`src/rtl/inst_fetch_port.sv`:
```
// Instruction fetch port: bridges the PC stage to a split addr/data instruction bus.
// Optional fetch-stall cycle counter enabled by defining IFP_STALL_CNT_EN.
module inst_fetch_port (
   input  logic        clk,
   input  logic        rst,
   input  logic        i_en,
   input  logic [31:0] pc,
   input  logic        i_excp,
   input  logic        pl_stall,
   input  logic        flush,
   output logic        stall_req,
   output logic [31:0] inst,
   output logic        ibus_req,
   output logic [31:0] ibus_addr,
   input  logic        ibus_addr_ok,
   input  logic        ibus_data_ok,
   input  logic [31:0] ibus_rdata,
   output logic [31:0] stall_cnt
);

   typedef enum logic [2:0] {
      S_IDLE,
      S_ADDR,
      S_DATA,
      S_DONE,
      S_DISCARD
   } state_t;

   state_t      r_state;
   state_t      w_next;
   logic [31:0] r_hold_buf;
   logic        w_fetch;
   logic        w_req;
   logic        w_capture;

   assign w_fetch = i_en & ~i_excp & ~flush;

   always_ff @(posedge clk or posedge rst) begin
      if (rst) begin
         r_state    <= S_IDLE;
         r_hold_buf <= '0;
      end else begin
         r_state <= w_next;
         if (w_capture) r_hold_buf <= ibus_rdata;
      end
   end

   always_comb begin
      w_next    = r_state;
      w_req     = 1'b0;
      w_capture = 1'b0;
      inst      = '0;
      case (r_state)
         S_IDLE, S_ADDR: begin
            w_req = w_fetch;
            if (w_fetch) w_next = ibus_addr_ok ? S_DATA : S_ADDR;
            else         w_next = S_IDLE;
         end
         S_DATA: begin
            if (ibus_data_ok) begin
               if (flush) begin
                  w_next = S_IDLE;
               end else begin
                  inst = ibus_rdata;
                  if (pl_stall) begin
                     w_capture = 1'b1;
                     w_next    = S_DONE;
                  end else begin
                     w_next = S_IDLE;
                  end
               end
            end else if (flush) begin
               w_next = S_DISCARD;
            end
         end
         S_DONE: begin
            inst = r_hold_buf;
            if (flush || !pl_stall) w_next = S_IDLE;
         end
         S_DISCARD: begin
            // The abandoned access must still drain before a new one may issue.
            if (ibus_data_ok) w_next = S_IDLE;
         end
         default: w_next = S_IDLE;
      endcase
   end

   assign ibus_req  = w_req & ~rst;
   assign ibus_addr = pc;

   always_comb begin
      if (r_state == S_DISCARD)
         stall_req = ~flush;
      else
         stall_req = w_fetch & ~((r_state == S_DATA) & ibus_data_ok) & ~(r_state == S_DONE);
   end

`ifdef IFP_STALL_CNT_EN
   logic [31:0] r_stall_cnt;

   always_ff @(posedge clk or posedge rst) begin
      if (rst)
         r_stall_cnt <= '0;
      else if (stall_req && (r_stall_cnt != '1))
         r_stall_cnt <= r_stall_cnt + 32'd1;
   end

   assign stall_cnt = r_stall_cnt;
`else
   assign stall_cnt = '0;
`endif

endmodule

```
`config.mk`:
```
export PLATFORM = asap7
export DESIGN_NAME = inst_fetch_port
export DESIGN_NICKNAME = d
export VERILOG_FILES = /design/src/rtl/inst_fetch_port.sv
export SDC_FILE = /design/constraint.sdc
export NUM_CORES = 1
export LEC_CHECK = 0
export BUFFER_PORTS_ARGS = -buffer_cell BUFx4_ASAP7_75t_R
export CAP_MARGIN = 20
export CORE_MARGIN = 1
export CORE_UTILIZATION = 40
export CORNER = TC
export DETAILED_ROUTE_END_ITERATION = 8
export PLACE_DENSITY = 0.85
export SLEW_MARGIN = 20
export SYNTH_ARGS = -nofsm -noshare
export SYNTH_HDL_FRONTEND = slang
export SYNTH_SLANG_ARGS = --single-unit
```
`constraint.sdc`:
```
# times in ps, capacitances in fF
create_clock -name clk -period 190 [get_ports clk]
set_input_delay 0 -clock clk [delete_from_list [all_inputs] [get_ports clk]]
set_output_delay 0 -clock clk [all_outputs]
set_load 3 [all_outputs]
```
==> results of run 1 <==
## flip-flops by register name, indices dropped and copies added (netlist names)
register,count
r_hold_buf,32
r_state,3
## worst register-to-register path: cells and delay by family (launching register included)
kind / cells / stage delay, ps
buffers and inverters: 3 / 76
flip-flops: 1 / 71
AND/OR/NAND/NOR: 1 / 46
AO/OA/AOI/OAI: 2 / 45
## power by group
group          leakage (nW)  switching (mW)  internal (mW)
clock network         0.784          0.0708         0.0590
logic                  45.5           0.120          0.159
registers              5.82          0.0175          0.264
## what timing repair did
item	CTS	global route
setup buffers	4	2
pin swaps	2	6
cloned	8	0
setup endpoints to repair	68	69
endpoints found under the hold margin	70	1
gates resized for setup	89	11
hold buffers	71	1
## area by class of cell
cell class | instances | area (µm²) | share of cell area, %
Timing Repair Buffer | 174 | 17.8 | 34.7
Sequential cell | 35 | 13.3 | 25.9
Multi-Input combinational cell | 113 | 12.8 | 24.9
Tie cell | 67 | 2.93 | 5.72
Tap cell | 66 | 1.92 | 3.76
Inverter | 42 | 1.90 | 3.70
Clock buffer | 8 | 0.714 | 1.39
## logic make-up after synthesis
kind of cell / count (synthesis) / share of synthesized area, %
AOI/OAI and AO/OA: 104 / 33.9
buffers and inverters: 123 / 23.8
DFF: 35 / 39.0
other: 2 / 0.257
and+or+nand+nor: 9 / 3.05
## worst max-delay path by stage
stage | to | slack (ps) | cells past startpoint
2_1_floorplan | r_hold_buf[10]$_DFFE_PP0P_ | -30 | 6
3_3_place_gp | inst[31] | -27 | 6
3_5_place_dp | r_hold_buf[5]$_DFFE_PP0P_ | -29 | 5
4_1_cts | inst[27] | -75 | 5
5_1_grt | inst[31] | -80 | 6
6_report | inst[3] | -72 | 6
## through the flow
| stage | setup WS, ps | cell area, µm² | setup TNS (ps) | utilization [%] |
|---|---|---|---|---|
| floorplan | -30.3 | 36.9 | -994 | - |
| finish | -71.5 | 51.2 | -4234 | 62.7 |
| detailed placement | -29.0 | 41.6 | -1721 | 50.9 |
| global route | -79.9 | 51.2 | -4673 | 62.7 |
| CTS | -75.2 | 50.8 | -4109 | 62.0 |
| global placement | -26.6 | 41.6 | -1601 | 50.9 |
## metal layers
metal	vias up	global-route usage, %
M1	1107	-
M2	1499	16.5
M3	215	17.3
M4	111	3.39
M5	14	3.05
M6	0	0.362
M7	-	0
## cell usage after synthesis (all sizes together)
cell type  number  share of area [%]
AND2            1               0.26
AND3            3               0.77
AND4            1               0.30
AND5            1               0.86
AO21           37                9.5
AO22           34                 14
AO32            1               0.34
BUF            81                 18
DFFASRHQN      35                 39
INV            42                5.5
NAND2           1               0.26
NOR2            1               0.26
OA21           32                9.6
OR5             1               0.34
TIEHI           1               0.13
TIELO           1               0.13
==> flow_metrics.tcl, run 1 <==
set metrics [dict create \
    hold_start "pc[28]" \
    portbufs 73 \
    cts_made_buffers 5 \
    hold_viol 0 \
    total_leakage_power_nw 52.1 \
    chipWidth_um 11.2 \
    endpoint_kind "output pin" \
    worst_hold_path.endpoint "ibus_addr[28]" \
    viasPerCell 5.83 \
    power.density_nw_per_um2 13500 \
    final_cells 505 \
    regToRegEndpoint "r_hold_buf[15]$_DFFE_PP0P_" \
    setup_ws_ps -71.5 \
    run_status "finished, violations left" \
    clock_input_transition_at_the_sequential_cells_of_the_worst_setup_and_hold_paths_ps 30 \
    totalPowerFinal_uw 690 \
    critical_path_peak_fanout 8 \
    number_of_endpoints_failing_setup_at_the_final_stage 69 \
    drt_drc_violations_left 0 \
    detailroute.via_count 2946 \
    totalWireLength_um 858 \
    ant_nets 0 \
    worst-setup-path-type "reg2out" \
    cp_slowest_stage_delay_ps 69 \
    post_dp_hpwl_um 528 \
    num_io_pins 170 \
    final_nets 510 \
    wl_m2_um 267 \
    synth.ff_latch_count 35 \
    critical_path_arrival_ps 262 \
    hold_path_cells 0 \
    grt_pass1_vias 2921 \
    yosysUniqueCellTypes 20 \
    reg2reg_setup_slack_ps -63 \
    period_needed_ps 262 \
    synthesis.area_um2 34.0 \
    drv.max_cap_violation_count 0 \
    timing.hold.ws_ps 0.0615 \
    rows 33 \
    maxUsedRoutingLayer "M6" \
    finalCritPeriodShare_pct 138 \
    final.setup_skew_ps 3.18 \
    cts_root_buffer "BUFx2" \
    drt_pass1_iterations 2 \
    core_um2 81.8 \
    routed_len_inst_um 1.70 \
    cp_common_cell "BUFx6f" \
    clock_sink_count 35 \
    layout_commonest_cell "BUFx2" \
    globalRouteOverflowTotal 0 \
    gpl.final_weighted_congestion 0.516 \
    clock_tree_from_tritoncts "done" \
    max_clock_freq_mhz 3820 \
    first_pass_grt_wire_length_mm 1.35 \
    start_util_pct 41.6 \
    m3WireLength_um 431 \
    postSynthCellCount 273 \
    synth_warnings 1 \
    synthesis.area_per_instance_um2 0.124 \
    critical_path.slowest_cell "DFFASRHQNx1" \
    largest_net_degree_at_the_start_of_global_routing 36 \
    flow.area_growth_from_synthesis_pct 50.8 \
    worstRegToRegCells 6 \
    cts-root-to-sink-buffers 2 \
    clk-insertion-delay-late_ps 50 \
    worstSetupStartpointType "register" \
    dpl.cell_count 411 \
    floorplan.die_area_um2 126 \
    critical_path.reg2reg.startpoint "r_state[1]$_DFFE_PP0P_" \
    unrepaired_setup_endpoints_after_global_routing "true" \
    path_cells "INVx2, BUFx6f, AND3x4, BUFx6f, AO22x2, BUFx6f" \
    hold_class "in2out" \
    post_route_cells_drive_above_1_share_pct 57.6 \
    number_of_h_tree_branching_levels 2 \
    cp_data_required_time_ps 190 \
    crit_buf_inv 4 \
    grtUsageTotal_pct 8.29 \
    maxSlewHeadroom_pct 66.2 \
    critPathTopFamily "buffers and inverters" \
    critPathLaunch "r_state[1]$_DFFE_PP0P_" \
    insertedDiodeCount 0 \
    irDropWorstVdd_uv 3550 \
    fillerInstances 419 \
    slew_viol_final 0 \
    detailroute.wirelength.m4_um 100 \
    seq_area_frac_synth_pct 39.0 \
    layout_common_cells "BUFx2 (80), BUFx6f (48), INVx1 (39), BUFx4 (39), AO21x1 (37)" \
    worst-slew-pin-transition_ps 108 \
    dieHeight_um 11.2 \
    failed_checks "setup timing" \
    drtIter0Drc 34 \
]
No activity file was read; power rests on OpenSTA's default activity.
==> run 2: changes to the inputs <==
--- a/config.mk
+++ b/config.mk
@@ -7,11 +7,13 @@
 export LEC_CHECK = 0
 export BUFFER_PORTS_ARGS = -buffer_cell BUFx4_ASAP7_75t_R
 export CAP_MARGIN = 20
+export CELL_PAD_IN_SITES_DETAIL_PLACEMENT = 1
+export CELL_PAD_IN_SITES_GLOBAL_PLACEMENT = 2
 export CORE_MARGIN = 1
-export CORE_UTILIZATION = 40
+export CORE_UTILIZATION = 23
 export CORNER = TC
 export DETAILED_ROUTE_END_ITERATION = 8
-export PLACE_DENSITY = 0.85
+export PLACE_DENSITY = 0.86
 export SLEW_MARGIN = 20
 export SYNTH_ARGS = -nofsm -noshare
 export SYNTH_HDL_FRONTEND = slang
==> run 2 against run 1 <==
Critical path depth unchanged. Register-to-register slack got worse by 14 ps. Cell count increased by 5.0%. First-iteration DRC count increased by 53%. Clock-buffer cell count decreased by 1. The run still ends with setup timing unresolved. Design area increased by 3.4%. Via count increased by 0.20%. Setup slack got worse by 12 ps. Total power increased by 5.6%.
==> flow_metrics.tcl, run 2 (synthesis results as in run 1) <==
set metrics [dict create \
    portbufs 73 \
    final_cells 530 \
    worst-setup-path-type "reg2out" \
    cts_root_buffer "BUFx4" \
    ant_nets 0 \
    hold_path_cells 0 \
    critical_path.reg2reg.startpoint "r_state[1]$_DFFE_PP0P_" \
    worstSetupStartpointType "register" \
    totalPowerFinal_uw 729 \
    drt_drc_violations_left 0 \
    unrepaired_setup_endpoints_after_global_routing "true" \
    clk-insertion-delay-late_ps 55 \
    total_leakage_power_nw 55.1 \
    number_of_h_tree_branching_levels 2 \
    regToRegEndpoint "r_hold_buf[12]$_DFFE_PP0P_" \
    clock_sink_count 35 \
    hold_viol 0 \
    sequentialPowerShare_pct 38.7 \
    dpl.cell_count 431 \
    detailroute.wirelength.m4_um 103 \
    maxSlewHeadroom_pct 64.7 \
    final_nets 513 \
    register_with_the_highest_flop_count "r_hold_buf" \
    first_pass_grt_wire_length_mm 1.54 \
    wl_m2_um 341 \
    largest_net_degree_at_the_start_of_global_routing 36 \
    worstRegToRegCells 8 \
    power.combinational.fraction_pct 38.3 \
    critical_path.slowest_cell "DFFASRHQNx1" \
    worst-slew-pin-transition_ps 113 \
    max_clock_freq_mhz 3660 \
    gpl.final_weighted_congestion 0.515 \
    worst_hold_path.endpoint "ibus_addr[21]" \
    timing.hold.ws_ps 0.0610 \
    cp_slowest_stage_delay_ps 70 \
    cts_made_buffers 5 \
    irDropWorstVdd_uv 4060 \
    viasPerCell 5.57 \
    number_of_endpoints_failing_setup_at_the_final_stage 69 \
    clock_input_transition_at_the_sequential_cells_of_the_worst_setup_and_hold_paths_ps 22 \
    cts-root-to-sink-buffers 2 \
    hold_class "in2out" \
    finish.utilization_pct 36.9 \
    flow.area_growth_from_synthesis_pct 55.9 \
    internal-power_uw 514 \
    largest_register_ff_count 32 \
    floorplan.die_area_um2 200 \
    maxUsedRoutingLayer "M6" \
    failed_checks "setup timing" \
    cp_data_required_time_ps 190 \
    hold_start "pc[21]" \
    post_route_cells_drive_above_1_share_pct 57.7 \
    dieHeight_um 14.2 \
    grt_pass1_vias 3184 \
    detailroute.via_count 2952 \
    drtIter0Drc 52 \
    routed_len_inst_um 1.86 \
    clock_tree_from_tritoncts "done" \
    grtUsageTotal_pct 6.11 \
    dpl_worst_slack_ps -32.1 \
    power_spent_charging_and_discharging_nets_uw 215 \
    start_util_pct 23.7 \
    critical_path_arrival_ps 273 \
    setup_ws_ps -83.3 \
    slew_viol_final 0 \
    globalRouteOverflowTotal 0 \
    drt_pass1_iterations 4 \
    fillerInstances 892 \
    reg2reg_setup_slack_ps -77 \
    totalWireLength_um 986 \
    final.setup_skew_ps 2.67 \
    layout_common_cells "BUFx2 (72), BUFx4 (48), BUFx6f (46)" \
    endpoint_kind "output pin" \
    rows 44 \
    finalCritPeriodShare_pct 144 \
    critical_path_peak_fanout 8 \
    chipWidth_um 14.2 \
    power.share.switching_pct 29.5 \
    power.density_nw_per_um2 13800 \
    post_dp_hpwl_um 591 \
    power_frac_clock_pct 23.0 \
    crit_buf_inv 4 \
    layout_commonest_cell "BUFx2" \
    reg_top3 "r_hold_buf: 32 flops, r_state: 3 flops" \
    cp_common_cell "BUFx6f" \
    core_um2 144 \
    drv.max_cap_violation_count 0 \
    run_status "finished, violations left" \
    num_io_pins 170 \
    path_cells "INVx2, AND5x2, BUFx6f, BUFx6f, AO22x2, BUFx6f" \
    insertedDiodeCount 0 \
    critPathTopFamily "buffers and inverters" \
    m3WireLength_um 483 \
    period_needed_ps 273 \
]
-- run 2: through the flow --
| stage | setup TNS, ps | cell area, µm² |
|---|---|---|
| 2_1_floorplan | -994 | 36.9 |
| 3_3_place_gp | -1813 | 42.2 |
| 3_5_place_dp | -1961 | 42.2 |
| 4_1_cts | -4927 | 52.7 |
| 5_1_grt | -5626 | 53.0 |
| 6_report | -4990 | 53.0 |
-- run 2: power by group through the flow --
stage,registers [mW],logic (mW),clock network [mW]
detailed placement,0.288,0.242,0
global route,0.286,0.293,0.177
finish,0.282,0.279,0.167
global placement,0.287,0.238,0
floorplan,0.286,0.230,0
CTS,0.282,0.277,0.173
-- run 2: area by class of cell --
| type | instances | area (µm²) | share of cell area (%) |
|---|---|---|---|
| flip-flops and latches | 35 | 13.3 | 25.0 |
| clock inverters | 1 | 0.0729 | 0.138 |
| clock buffers | 7 | 0.889 | 1.68 |
| inverters | 42 | 1.87 | 3.52 |
| tie cells | 67 | 2.93 | 5.53 |
| multi-input cells | 113 | 12.8 | 24.1 |
| well taps | 88 | 2.57 | 4.84 |
| repair buffers | 177 | 18.6 | 35.2 |
-- run 2: how the worst max path moves through the flow --
stage                            from                          to  slack (ps)  cells after the start
5_1_grt        r_state[1]$_DFFE_PP0P_                     inst[6]         -93                      6
4_1_cts        r_state[1]$_DFFE_PP0P_                    inst[29]         -86                      6
2_1_floorplan  r_state[1]$_DFFE_PP0P_  r_hold_buf[10]$_DFFE_PP0P_         -30                      6
3_3_place_gp   r_state[1]$_DFFE_PP0P_                    inst[11]         -30                      6
6_report       r_state[1]$_DFFE_PP0P_                    inst[29]         -83                      6
3_5_place_dp   r_state[1]$_DFFE_PP0P_  r_hold_buf[13]$_DFFE_PP0P_         -32                      5
-- run 2: routing by layer --
metal	track usage, %	vias up
M1	-	1113
M2	11.5	1525
M3	13.3	208
M4	2.54	94
M5	2.19	12
M6	0.196	0
M7	0	-
-- run 2: timing repair --
item	CTS	global route
gates cloned	10	1
setup buffers	7	4
pin swaps	3	3
gates resized for setup	96	5
setup endpoints to repair	68	69
endpoints found under the hold margin	70	0
hold buffers	71	0
==> run 3: changes to the inputs <==
--- a/config.mk
+++ b/config.mk
@@ -9,11 +9,13 @@
 export CAP_MARGIN = 20
 export CELL_PAD_IN_SITES_DETAIL_PLACEMENT = 1
 export CELL_PAD_IN_SITES_GLOBAL_PLACEMENT = 2
+export CORE_ASPECT_RATIO = 0.5
 export CORE_MARGIN = 1
 export CORE_UTILIZATION = 23
 export CORNER = TC
 export DETAILED_ROUTE_END_ITERATION = 8
-export PLACE_DENSITY = 0.86
+export MAX_ROUTING_LAYER = M5
+export PLACE_DENSITY_LB_ADDON = 0.1
 export SLEW_MARGIN = 20
 export SYNTH_ARGS = -nofsm -noshare
 export SYNTH_HDL_FRONTEND = slang
==> run 3 against run 2 <==
The flow still finishes with violations (setup timing). Worst hold slack is essentially flat. Maximum frequency grew 2.6%. Sequential share of layout area shrank 0.14 points. Via count grew 1.8%. First-iteration DRC count shrank 52%. Clock power shrank 7%. Setup slack gained 6.9 ps. Flip-flop and latch count is the same. Largest cell class unchanged. Highest routed layer is now M5.
==> flow_metrics.tcl, run 3 (synthesis results as in run 1) <==
set metrics [dict create \
    power_spent_charging_and_discharging_nets_uw 211 \
    totalPowerFinal_uw 718 \
    routed_len_inst_um 1.95 \
    power.density_nw_per_um2 13500 \
    viasPerCell 5.93 \
    final_nets 516 \
    floorplan.die_area_um2 203 \
    setup_ws_ps -76.4 \
    final_cells 507 \
    drv.max_cap_violation_count 0 \
    grt_pass1_vias 3206 \
    run_status "finished, violations left" \
    globalRouteOverflowTotal 0 \
    detailroute.via_count 3004 \
    clk-insertion-delay-late_ps 55 \
    dpl_worst_slack_ps -29.1 \
    flow.area_growth_from_synthesis_pct 56.8 \
    place_area_um2 41.7 \
    power_frac_clock_pct 21.6 \
    wl_m2_um 421 \
    core_um2 143 \
    reg2reg_setup_slack_ps -55 \
    internal-power_uw 507 \
    final.setup_skew_ps 1.83 \
    clock_sink_count 35 \
    power.share.switching_pct 29.4 \
    largest_register_ff_count 32 \
    maxSlewHeadroom_pct 61.6 \
    failed_checks "setup timing" \
    layout_commonest_cell "BUFx2" \
    portbufs 73 \
    first_pass_grt_wire_length_mm 1.56 \
    storage_element_area_um2 13.3 \
    finish.utilization_pct 37.2 \
    gpl.final_weighted_congestion 0.543 \
    period_needed_ps 266 \
    sequentialPowerShare_pct 39.3 \
    worst-slew-pin-transition_ps 123 \
    finalCritPeriodShare_pct 140 \
    cts_made_buffers 5 \
    critical_path_peak_fanout 7 \
    drtIter0Drc 25 \
    dpl.cell_count 408 \
    multi_input_combinational_cell_area_um2 12.8 \
    irDropWorstVdd_uv 2500 \
    m3WireLength_um 431 \
    final_design_area_no_fill_um2 53.3 \
    register_with_the_highest_flop_count "r_hold_buf" \
    reg_top3 "r_hold_buf: 32 flops, r_state: 3 flops" \
    endpoint_kind "output pin" \
    post_dp_hpwl_um 618 \
    max_clock_freq_mhz 3750 \
    clock_tree_from_tritoncts "done" \
    post_route_cells_drive_above_1_share_pct 58.7 \
    dieHeight_um 10.6 \
    start_util_pct 23.7 \
    num_io_pins 170 \
    hold_class "in2out" \
    grtUsageTotal_pct 7.91 \
    totalWireLength_um 991 \
    chipWidth_um 19.2 \
    cp_data_required_time_ps 190 \
    worst-setup-path-type "reg2out" \
    fillerInstances 877 \
    cts-root-to-sink-buffers 2 \
    clock_input_transition_at_the_sequential_cells_of_the_worst_setup_and_hold_paths_ps 21 \
    number_of_endpoints_failing_setup_at_the_final_stage 69 \
    rows 31 \
    critical_path_arrival_ps 266 \
    detailroute.wirelength.m4_um 81 \
    drt_pass1_iterations 3 \
    worstSetupStartpointType "register" \
    largest_net_degree_at_the_start_of_global_routing 36 \
    slew_viol_final 0 \
    unrepaired_setup_endpoints_after_global_routing "true" \
    layout_common_cells "BUFx2 (72), BUFx6f (52), BUFx4 (44)" \
    hold_viol 0 \
    ant_nets 0 \
    cts_root_buffer "BUFx4" \
    number_of_h_tree_branching_levels 2 \
    power.combinational.fraction_pct 39.1 \
    total_leakage_power_nw 58.5 \
    insertedDiodeCount 0 \
    drt_drc_violations_left 0 \
]
run 3: layout make-up:
cell class | instances | share of cell area (%)
Clock buffer | 8 | 1.61
Inverter | 42 | 3.56
Multi-Input combinational cell | 113 | 24.0
Sequential cell | 35 | 24.9
Tap cell | 62 | 3.39
Tie cell | 67 | 5.50
Timing Repair Buffer | 180 | 37.1
run 3: through the flow:
step                setup TNS, ps  hold slack (ps)
finish                      -4209           0.0615
global route                -4712           0.0795
CTS                         -4190           0.0707
detailed placement          -1695           0.0707
global placement            -1485           0.0707
floorplan                    -994             7.90
run 3: worst paths after layout:
check | startpoint | end | cells past startpoint
worst min-delay path | pc[10] | ibus_addr[10] | 0
worst min register to register | r_hold_buf[4]$_DFFE_PP0P_ | r_hold_buf[4]$_DFFE_PP0P_ | 3
worst max register to register | r_state[1]$_DFFE_PP0P_ | r_hold_buf[16]$_DFFE_PP0P_ | 7
worst max-delay path | r_state[1]$_DFFE_PP0P_ | inst[14] | 6
min in group asynchronous | rst | r_hold_buf[31]$_DFFE_PP0P_ | 4
max in group asynchronous | rst | r_hold_buf[28]$_DFFE_PP0P_ | 4
run 3: power groups by stage:
stage	combinational (mW)	sequential [mW]	clock (mW)
after floorplan	0.230	0.286	0
after global placement	0.241	0.288	0
after detailed placement	0.244	0.288	0
after CTS	0.280	0.282	0.159
after global routing	0.296	0.285	0.165
final	0.281	0.282	0.155
run 3: worst max-delay path, cell delays in order (launching register included):
cell and delay, ps:
DFFASRHQNx1 66, INVx2 16, AND5x2 41, BUFx6f 26, BUFx12f 19, AO22x2 24, BUFx6f 17
run 3: what timing repair did:
| action | in CTS | in global routing |
|---|---|---|
| endpoints found under the setup margin | 68 | 69 |
| gates cloned | 12 | 1 |
| gates resized for setup | 114 | 12 |
| pin swaps | 6 | 3 |
| endpoints found under the hold margin | 70 | 0 |
| setup buffers | 9 | 1 |
| hold buffers | 70 | 0 |
run 3: metal layers:
layer	up-vias	GRT usage, %	part of all wire (%)
M1	1119	-	-
M2	1605	13.4	42
M3	181	11.8	43
M4	99	2.20	8.2
M5	0	2.39	5.7
M6	0	-	0
M7	-	-	0
